==> config.mk <==
export PLATFORM = asap7
export DESIGN_NAME = fifo_flush_pack_flat
export DESIGN_NICKNAME = d
export VERILOG_FILES = /design/src/rtl/fifo_flush_pack_if.sv /design/src/rtl/fifo_flush_pack.sv /design/src/flat_wrapper.sv
export SDC_FILE = /design/constraint.sdc
export NUM_CORES = 1
export LEC_CHECK = 0
export BUFFER_PORTS_ARGS = -buffer_cell BUFx2_ASAP7_75t_R
export CAP_MARGIN = 0
export CORE_ASPECT_RATIO = 1.5
export CORE_UTILIZATION = 40
export CORNER = BC
export DETAILED_ROUTE_END_ITERATION = 16
export SLEW_MARGIN = 10
export SYNTH_ARGS = -nofsm -noshare
export SYNTH_HDL_FRONTEND = slang
export SYNTH_SLANG_ARGS = --single-unit
==> constraint.sdc <==
# times in ps, capacitances in fF
create_clock -name clock -period 330 [get_ports clock]
set_input_delay 33 -clock clock [delete_from_list [all_inputs] [get_ports clock]]
set_output_delay 33 -clock clock [all_outputs]
set_load 3 [all_outputs]
==> src/rtl/fifo_flush_pack_if.sv <==
// Handshake and status bundle for fifo_flush_pack: narrow write beats in, wide words out.
interface fifo_flush_pack_if #(
  parameter int DATA_W = 4,
  parameter int PACK   = 8,
  parameter int DEPTH  = 4
) ();
  logic                         fifo_wr_valid_i;
  logic [DATA_W-1:0]            fifo_wr_data_i;
  logic                         fifo_wr_ready_o;
  logic                         fifo_rd_valid_i;
  logic [DATA_W*PACK-1:0]       fifo_rd_data_o;
  logic                         fifo_flush_i;
  logic                         fifo_flush_done_o;
  logic                         fifo_data_avail_o;
  logic                         fifo_empty_o;
  logic                         fifo_full_o;
  logic [$clog2(DEPTH+1)-1:0]   fifo_level_o;

  modport slave (
    input  fifo_wr_valid_i, fifo_wr_data_i, fifo_rd_valid_i, fifo_flush_i,
    output fifo_wr_ready_o, fifo_rd_data_o, fifo_flush_done_o, fifo_data_avail_o,
           fifo_empty_o, fifo_full_o, fifo_level_o
  );

  modport master (
    output fifo_wr_valid_i, fifo_wr_data_i, fifo_rd_valid_i, fifo_flush_i,
    input  fifo_wr_ready_o, fifo_rd_data_o, fifo_flush_done_o, fifo_data_avail_o,
           fifo_empty_o, fifo_full_o, fifo_level_o
  );
endinterface

==> src/rtl/fifo_flush_pack.sv <==
// Packs narrow beats LSB-first into wide words, buffers them, and flushes partial words on request.
// Define FIFO_FLUSH_DISCARD_EN to make a flush drop all buffered data instead of padding and draining.
module fifo_flush_pack #(
  parameter int DATA_W = 4,
  parameter int PACK   = 8,
  parameter int DEPTH  = 4
) (
  input  logic               clock,
  input  logic               reset,
  fifo_flush_pack_if.slave   bus
);
  localparam int OUT_W = DATA_W * PACK;
  localparam int AW    = $clog2(DEPTH);
  localparam int LW    = $clog2(DEPTH + 1);
  localparam int CW    = (PACK > 1) ? $clog2(PACK) : 1;
  localparam logic [CW-1:0] LAST = CW'(PACK - 1);

  typedef enum logic [1:0] {IDLE, PAD, DRAIN, DONE} state_t;

  state_t            state, state_nxt;
  logic [CW-1:0]     cnt;
  logic [OUT_W-1:0]  acc;
  logic [AW:0]       wr_ptr, rd_ptr;
  logic [OUT_W-1:0]  mem [DEPTH];
  logic [OUT_W-1:0]  rd_word;
  logic [OUT_W-1:0]  beat_word, push_word;
  logic              empty, full, pop_req, pop, push_ok, push;
  logic              accept, beat_last, pad_push, discard, cnt_nz_after;

  assign empty   = (wr_ptr == rd_ptr);
  assign full    = (wr_ptr[AW] != rd_ptr[AW]) && (wr_ptr[AW-1:0] == rd_ptr[AW-1:0]);
  assign pop_req = bus.fifo_rd_valid_i && !empty;
  assign push_ok = !full || pop_req;

`ifdef FIFO_FLUSH_DISCARD_EN
  assign discard = (state == IDLE) && bus.fifo_flush_i;
`else
  assign discard = 1'b0;
`endif

  // A discarding flush suppresses any read or write landing on the same edge
  assign pop       = pop_req && !discard;
  assign bus.fifo_wr_ready_o = (state == IDLE) && ((cnt != LAST) || push_ok);
  assign accept    = bus.fifo_wr_valid_i && bus.fifo_wr_ready_o && !discard;
  assign beat_last = accept && (cnt == LAST);
  assign pad_push  = (state == PAD) && push_ok;
  assign push      = beat_last || pad_push;

  always_comb begin
    beat_word = acc;
    beat_word[(PACK-1)*DATA_W +: DATA_W] = bus.fifo_wr_data_i;
  end

  // Slices above cnt are already zero, so acc is the padded partial word as-is
  assign push_word = pad_push ? acc : beat_word;

  // Packer occupancy after this edge, so a beat accepted alongside the flush is not stranded
  assign cnt_nz_after = accept ? (cnt != LAST) : (cnt != '0);

  always_comb begin
    state_nxt = state;
    case (state)
      IDLE: begin
        if (bus.fifo_flush_i) begin
`ifdef FIFO_FLUSH_DISCARD_EN
          state_nxt = DONE;
`else
          state_nxt = cnt_nz_after ? PAD : DRAIN;
`endif
        end
      end
      PAD:     if (push_ok) state_nxt = DRAIN;
      DRAIN:   if (empty) state_nxt = DONE;
      DONE:    if (!bus.fifo_flush_i) state_nxt = IDLE;
      default: state_nxt = IDLE;
    endcase
  end

  always_ff @(posedge clock or negedge reset) begin
    if (!reset) state <= IDLE;
    else        state <= state_nxt;
  end

  always_ff @(posedge clock or negedge reset) begin
    if (!reset) begin
      cnt     <= '0;
      acc     <= '0;
      wr_ptr  <= '0;
      rd_ptr  <= '0;
      rd_word <= '0;
    end else begin
      if (discard) begin
        cnt    <= '0;
        acc    <= '0;
        wr_ptr <= '0;
        rd_ptr <= '0;
      end else begin
        if (push) begin
          cnt <= '0;
          acc <= '0;
        end else if (accept) begin
          acc[int'(cnt)*DATA_W +: DATA_W] <= bus.fifo_wr_data_i;
          cnt <= cnt + 1'b1;
        end
        if (push) wr_ptr <= wr_ptr + 1'b1;
        if (pop)  rd_ptr <= rd_ptr + 1'b1;
      end
      if (pop) rd_word <= mem[rd_ptr[AW-1:0]];
    end
  end

  always_ff @(posedge clock) begin
    if (push) mem[wr_ptr[AW-1:0]] <= push_word;
  end

  assign bus.fifo_rd_data_o    = rd_word;
  assign bus.fifo_flush_done_o = (state == DONE);
  assign bus.fifo_data_avail_o = !empty;
  assign bus.fifo_empty_o      = empty;
  assign bus.fifo_full_o       = full;
  assign bus.fifo_level_o      = LW'(wr_ptr - rd_ptr);
endmodule

==> src/flat_wrapper.sv <==
// flat-port wrapper written by rule: the top's interface ports become plain ports
module fifo_flush_pack_flat 
#(
  parameter int DATA_W = 4,
  parameter int PACK   = 8,
  parameter int DEPTH  = 4
)
  (clock, reset, bus_fifo_wr_valid_i, bus_fifo_wr_data_i, bus_fifo_rd_valid_i, bus_fifo_flush_i, bus_fifo_wr_ready_o, bus_fifo_rd_data_o, bus_fifo_flush_done_o, bus_fifo_data_avail_o, bus_fifo_empty_o, bus_fifo_full_o, bus_fifo_level_o);
  fifo_flush_pack_if #(.DATA_W(DATA_W), .PACK(PACK), .DEPTH(DEPTH)) bus_i ();
  input  logic clock;
  input  logic reset;
  input wire logic [$bits(bus_i.fifo_wr_valid_i)-1:0] bus_fifo_wr_valid_i;
  input wire logic [$bits(bus_i.fifo_wr_data_i)-1:0] bus_fifo_wr_data_i;
  input wire logic [$bits(bus_i.fifo_rd_valid_i)-1:0] bus_fifo_rd_valid_i;
  input wire logic [$bits(bus_i.fifo_flush_i)-1:0] bus_fifo_flush_i;
  output wire logic [$bits(bus_i.fifo_wr_ready_o)-1:0] bus_fifo_wr_ready_o;
  output wire logic [$bits(bus_i.fifo_rd_data_o)-1:0] bus_fifo_rd_data_o;
  output wire logic [$bits(bus_i.fifo_flush_done_o)-1:0] bus_fifo_flush_done_o;
  output wire logic [$bits(bus_i.fifo_data_avail_o)-1:0] bus_fifo_data_avail_o;
  output wire logic [$bits(bus_i.fifo_empty_o)-1:0] bus_fifo_empty_o;
  output wire logic [$bits(bus_i.fifo_full_o)-1:0] bus_fifo_full_o;
  output wire logic [$bits(bus_i.fifo_level_o)-1:0] bus_fifo_level_o;
  assign bus_i.fifo_wr_valid_i = bus_fifo_wr_valid_i;
  assign bus_i.fifo_wr_data_i = bus_fifo_wr_data_i;
  assign bus_i.fifo_rd_valid_i = bus_fifo_rd_valid_i;
  assign bus_i.fifo_flush_i = bus_fifo_flush_i;
  assign bus_fifo_wr_ready_o = bus_i.fifo_wr_ready_o;
  assign bus_fifo_rd_data_o = bus_i.fifo_rd_data_o;
  assign bus_fifo_flush_done_o = bus_i.fifo_flush_done_o;
  assign bus_fifo_data_avail_o = bus_i.fifo_data_avail_o;
  assign bus_fifo_empty_o = bus_i.fifo_empty_o;
  assign bus_fifo_full_o = bus_i.fifo_full_o;
  assign bus_fifo_level_o = bus_i.fifo_level_o;
  fifo_flush_pack #(.DATA_W(DATA_W), .PACK(PACK), .DEPTH(DEPTH)) u_core (.clock(clock), .reset(reset), .bus(bus_i));
endmodule
# Word-level counts from Yosys, hierarchy flattened
# Memory sizes are Yosys's and may differ from the RTL's. A register that Yosys moved wholly into a read port is not among the register bits.
# Index checks and enable logic that the tools add are counted.
dict set report op_classes {
  addsub 5
  eq_ne 12
  shifts 2
  muxes 15
  reduce_logical 16
}
# operator count
set ops {}
lappend ops {{$mux 32} 3}
lappend ops {{$neg 5->33} 1}
lappend ops {{$shift 4x33->32 const A} 1}
lappend ops {{$shiftx 4x33->32} 1}
lappend ops {{$bwmux 32} 1}
lappend ops {{$mux 2} 5}
lappend ops {{$add 3x1->3 const B} 3}
lappend ops {{$pmux 2 s4} 1}
lappend ops {{$logic_and 1x1->1} 6}
lappend ops {{$mux 3} 2}
lappend ops {{$eq 2x2->1 const B} 2}
lappend ops {{$ne 2x1->1 const B} 2}
lappend ops {{$ne 2x2->1 const B} 2}
lappend ops {{$reduce_and 4->1} 1}
lappend ops {{$eq 3x3->1} 1}
lappend ops {{$eq 3x3->1 const B} 1}
lappend ops {{$logic_not 1->1} 3}
lappend ops {{$logic_or 1x1->1} 3}
lappend ops {{$mux 1} 3}
lappend ops {{$ne 3x3->1 const B} 1}
lappend ops {{$reduce_bool 3->1} 1}
lappend ops {{$sub 3x3->3} 1}
lappend ops {{$eq 2x1->1 const B} 1}
lappend ops {{$eq 2x2->1} 1}
lappend ops {{other kinds (3)} 3}
dict set report totals {
  ff_bits 43
  mem_bits_rw 128
  elab_cells 56
  mem_count 1
}
# memory words width rd rd_ports_with_merged_regs wr line_no
set memory_table {}
lappend memory_table {u_core.mem 4 32 1 1 1 fifo_flush_pack.sv:24} ;# logic [OUT_W-1:0] mem [DEPTH];

# Longest topological paths before layout
dict set report logic_depth {
  ltp_word 11
  depth_mapped 10
  ltp_nobuf 6
}

# Worst setup path after synthesis
# Ideal clock, no wire load.
dict set report synth_path {
  kind {register to register}
  start {reg u_core.rd_ptr[1]}
  end {mem u_core.mem[3][22] (netlist bit)}
  arrival_time_ps 209.5
  required_ps 315.0
  path_slack_ps 105.4
  stages_incl_launch_ff 10
  path_buffers 4
  period_less_slack_ps 224.6
  path_cell_list {DFFASRHQNx1 -> BUFx2 -> XOR2x2 -> OR4x1 -> BUFx6f -> AND4x1 -> BUFx6f -> BUFx4f -> NAND2x1 -> OA21x2}
}
dict set report synth_between {
  elab_chain_len 11
  elab_cells_between_ends 15
  classes_between {eq/ne: 2; mux: 2; reduce/logical: 11}
}
# item line_no
set synth_lines {}
lappend synth_lines {{from (decl)} fifo_flush_pack.sv:23} ;# logic [AW:0] wr_ptr, rd_ptr;
lappend synth_lines {{from (signal assigned)} fifo_flush_pack.sv:106} ;# if (pop) rd_ptr <= rd_ptr + 1'b1;
lappend synth_lines {{$eq 3x3->1 or $eq 2x2->1 (tied branches)} {fifo_flush_pack.sv:30, fifo_flush_pack.sv:31}}
lappend synth_lines {{$logic_not 1->1 or $logic_and 1x1->1 (tied branches)} {fifo_flush_pack.sv:32, fifo_flush_pack.sv:31}}
lappend synth_lines {{$logic_and 1x1->1 or $logic_not 1->1 (tied branches)} {fifo_flush_pack.sv:32, fifo_flush_pack.sv:33}}
lappend synth_lines {{$logic_or 1x1->1 (*)} fifo_flush_pack.sv:33} ;# assign push_ok = !full || pop_req;
lappend synth_lines {{$logic_or 1x1->1} fifo_flush_pack.sv:43} ;# assign bus.fifo_wr_ready_o = (state == IDLE) && ((cnt != LAST) || push_ok);
lappend synth_lines {{$logic_and 1x1->1} fifo_flush_pack.sv:43}
lappend synth_lines {{$logic_and 1x1->1} fifo_flush_pack.sv:44} ;# assign accept = bus.fifo_wr_valid_i && bus.fifo_wr_ready_o && !discard;
lappend synth_lines {{$logic_and 1x1->1} fifo_flush_pack.sv:45} ;# assign beat_last = accept && (cnt == LAST);
lappend synth_lines {{$logic_or 1x1->1 (*)} fifo_flush_pack.sv:47} ;# assign push = beat_last || pad_push;
lappend synth_lines {{$mux 1 (*)} fifo_flush_pack.sv:113} ;# if (push) mem[wr_ptr[AW-1:0]] <= push_word;
lappend synth_lines {{$mux 1 (not written as such) (*)} fifo_flush_pack.sv:113}
lappend synth_lines {{to (decl)} fifo_flush_pack.sv:24}
# Mark *: on every way between the ends. The rest lies on a longest branch, timed or not.

# Final worst setup path
dict set report layout_path {
  start {reg u_core.rd_ptr[0]}
  end {out bus_fifo_level_o[1]}
}
dict set report layout_between {
  elab_chain_len 1
}
# item line_no
set layout_lines {}
lappend layout_lines {{$sub 3x3->3} fifo_flush_pack.sv:121} ;# assign bus.fifo_level_o = LW'(wr_ptr - rd_ptr);
lappend layout_lines {{to (decl)} flat_wrapper.sv:22} ;# output wire logic [$bits(bus_i.fifo_level_o)-1:0] bus_fifo_level_o;
# Every way passes these cells.

==> run summary <==
Reg clk slew, reported paths: 15 ps
min-delay worst type: input port to async pin
total length of routed wires: 2660 µm
Seq cells post-synth: 203
Crit Path Max Fanout: 35
DPL Wire Length: 1720 µm
Slew Limit Headroom: 25.7%
RSZ-0062 raised after global routing: false
pwr/cell area: 31300 nW/µm²
VDD IR max: 10.1 mV
Final ANT Viol Nets: 0
Arr. time, crit path: 254 ps
row count: 84
startpoint types: flop
Antenna Cells: 0
CTS tree: built
final core utilization: 43.8%
endpoints failing hold: 0
average vias per placed instance: 6.78
clock latency on the worst-skew pair: 63 ps
min cycle time layout: 287 ps
crit path launch: u_core.rd_ptr[0]$_DFFE_PN0P_
Setup violations, final: 0
CP endpoint: bus_fifo_level_o[1]
Initial Utilization: 40.5%
I/O pins: 49
Avg Cell Area, Syn: 0.138 µm²
Clock Sinks: 203
sequential area share after synthesis: 47.2%
count of pins over their slew limit: 0
r2r endpoint: u_core.bus.fifo_rd_data_o[15]$_DFFE_PN0P_
first-pass GRT wire length: 4170 µm
TritonCTS buffer count: 12
Fin Setup TNS: 0 ps
clk root buf: BUFx8
port bufs: 48
Max Cap Viol: 0
share of cells above drive strength 1: 33.9%
grt ovf: 0
clk_skew: 7.42 ps
Final Net Count: 1107
Setup Fix Bufs, Post-CTS: 0
Filler Cells Inserted: 1726
worst endpoint required time: 297 ps
commonest non-fill, non-tap cell in the layout: NAND2x1
die height: 24.9 µm
largest net degree at the start of global routing: 69
Ys Warns: 1
DIE AREA: 429 µm²
post-route cell area: 151 µm²
crit end category: output pin
total chip power: 4720 µW
fin crit share: 87.1%
Layout area overhead: 8.30%
Iteration-0 DRC Markers: 182
CP Class: flop to output pin
Leak: 0.0864 µW
die width: 17.2 µm
htree depth: 1
most frequent cells in the layout: 148 x NAND2x1, 128 x DFFHQNx1, 121 x OA21x2
routability cong.: 0.536
Gate Count Post-Synth: 1012
achievable frequency: 3480 MHz
first-pass iteration count of the detailed router: 4
r2r startpoint: u_core.rd_ptr[1]$_DFFE_PN0P_
unique cell type count in the Yosys netlist: 35
flop-to-flop setup slack: 61 ps
Syn Std Cell Area: 139 µm²
ys async rst share: 36.9%
Core Footprint: 344 µm²
slew at the pin with the worst max-slew slack: 238 ps
predominant post-synthesis flop cell: DFFHQNx1
WL/cell: 2.09 µm
Total GRT Usage: 7.48%
DRC Markers: 0
R2R depth: 4
placed cell area: 146 µm²
via count: 8621
Max clock buf depth: 3
outcome: complete, no violations
vias in the first global route: 7763
sequential cells by signal (all words and copies together) (netlist names):
name                       flops
u_core.cnt                     3
u_core.wr_ptr                  3
u_core.bus.fifo_rd_data_o     32
u_core.state                   2
u_core.rd_ptr                  3
u_core.mem                   128
u_core.acc                    32
critical path, cell delays in order (launching register included):
cell         delay [ps]
DFFASRHQNx1          48
BUFx3                38
INVx1                17
NAND2x1              14
FAx1                 44
INVx1                12
BUFx2                18
per-layer routing:
layer / vias up / wire length (µm) / track usage [%]
M2: 4929 / 1110 / 17.4
M6: 0 / 0 / 0
M5: 0 / 44 / 1.30
M1: 3399 / - / -
M7: - / 0 / 0
M3: 262 / 1390 / 16.4
M4: 31 / 120 / 1.01
timing repair:
item,in CTS,in global routing
endpoints found under the hold margin,10,0
resized for setup,0,0
hold buffers,2,0
setup endpoints to repair,0,0
where the power goes:
part | total [µW] | internal [µW] | switching (µW) | leakage [µW]
sequential | 1930 | 1630 | 304 | 0.0273
clock | 687 | 352 | 335 | 0.00433
combinational | 2100 | 1090 | 1020 | 0.0548
total | 4720 | 3070 | 1660 | 0.0864
worst min path at each step:
stage / from / end / cells after the start
floorplan: reset / u_core.acc[0]$_DFFE_PN0P_ / 0
global placement: u_core.mem[3][2]$_DFFE_PP_ / u_core.mem[3][2]$_DFFE_PP_ / 1
detailed placement: u_core.mem[2][31]$_DFFE_PP_ / u_core.mem[2][31]$_DFFE_PP_ / 1
CTS: bus_fifo_flush_i / u_core.state[1]$_DFFE_PN0P_ / 3
global route: bus_fifo_flush_i / u_core.state[1]$_DFFE_PN0P_ / 3
finish: reset / u_core.bus.fifo_rd_data_o[4]$_DFFE_PN0P_ / 2
area by class of cell:
class	instances	area, µm²	area share (%)
timing repair buffer	73	5.95	3.94
clock buffer	15	4.04	2.68
sequential	203	65.8	43.6
tap	168	4.90	3.25
tie	75	3.28	2.17
clock inverter	5	0.452	0.300
inverter	120	5.29	3.51
multi-input combinational	612	61.2	40.6
stage by stage:
stage / worst slack [ps] / hold WS (ps) / instances
floorplan: 105 / 16.1 / 1086
global placement: 66.5 / 35.8 / 1249
detailed placement: 65.1 / 36.1 / 1249
CTS: 36.9 / 0.967 / 1271
global route: 31.0 / 0.166 / 1271
finish: 42.7 / 0.415 / 1271
synthesized netlist by cell type, drive strengths merged (3+ instances only):
cell,count,area share (%)
DFFASRHQN,75,20
OR4,5,0.37
NAND2,150,9.5
AOI21,55,4.6
OA21,121,8.9
OR3,34,2.1
BUF,76,5.0
DFFHQN,128,27
INV,120,3.8
AO32,8,0.67
NOR2,27,1.7
AND2,66,4.2
AO21,22,1.5
XOR2,3,0.35
XNOR2,9,1.1
AND3,14,0.88
OA211,73,6.1
AND4,19,1.4
cell families (layout without fill, tap and decap cells):
logic type | after synthesis | after routing | synth area share, %
buffers and inverters | 196 | 213 | 8.83
AND/OR/NAND/NOR | 318 | 318 | 20.5
flip-flops | 203 | 203 | 47.2
XOR/XNOR | 12 | 12 | 1.42
AO/OA/AOI/OAI | 281 | 281 | 21.9
adder cells (fa/ha/maj) | 1 | 1 | 0.146
other | 1 | 75 | 0.0314
Note: power is estimated with default switching activity, not from simulation.
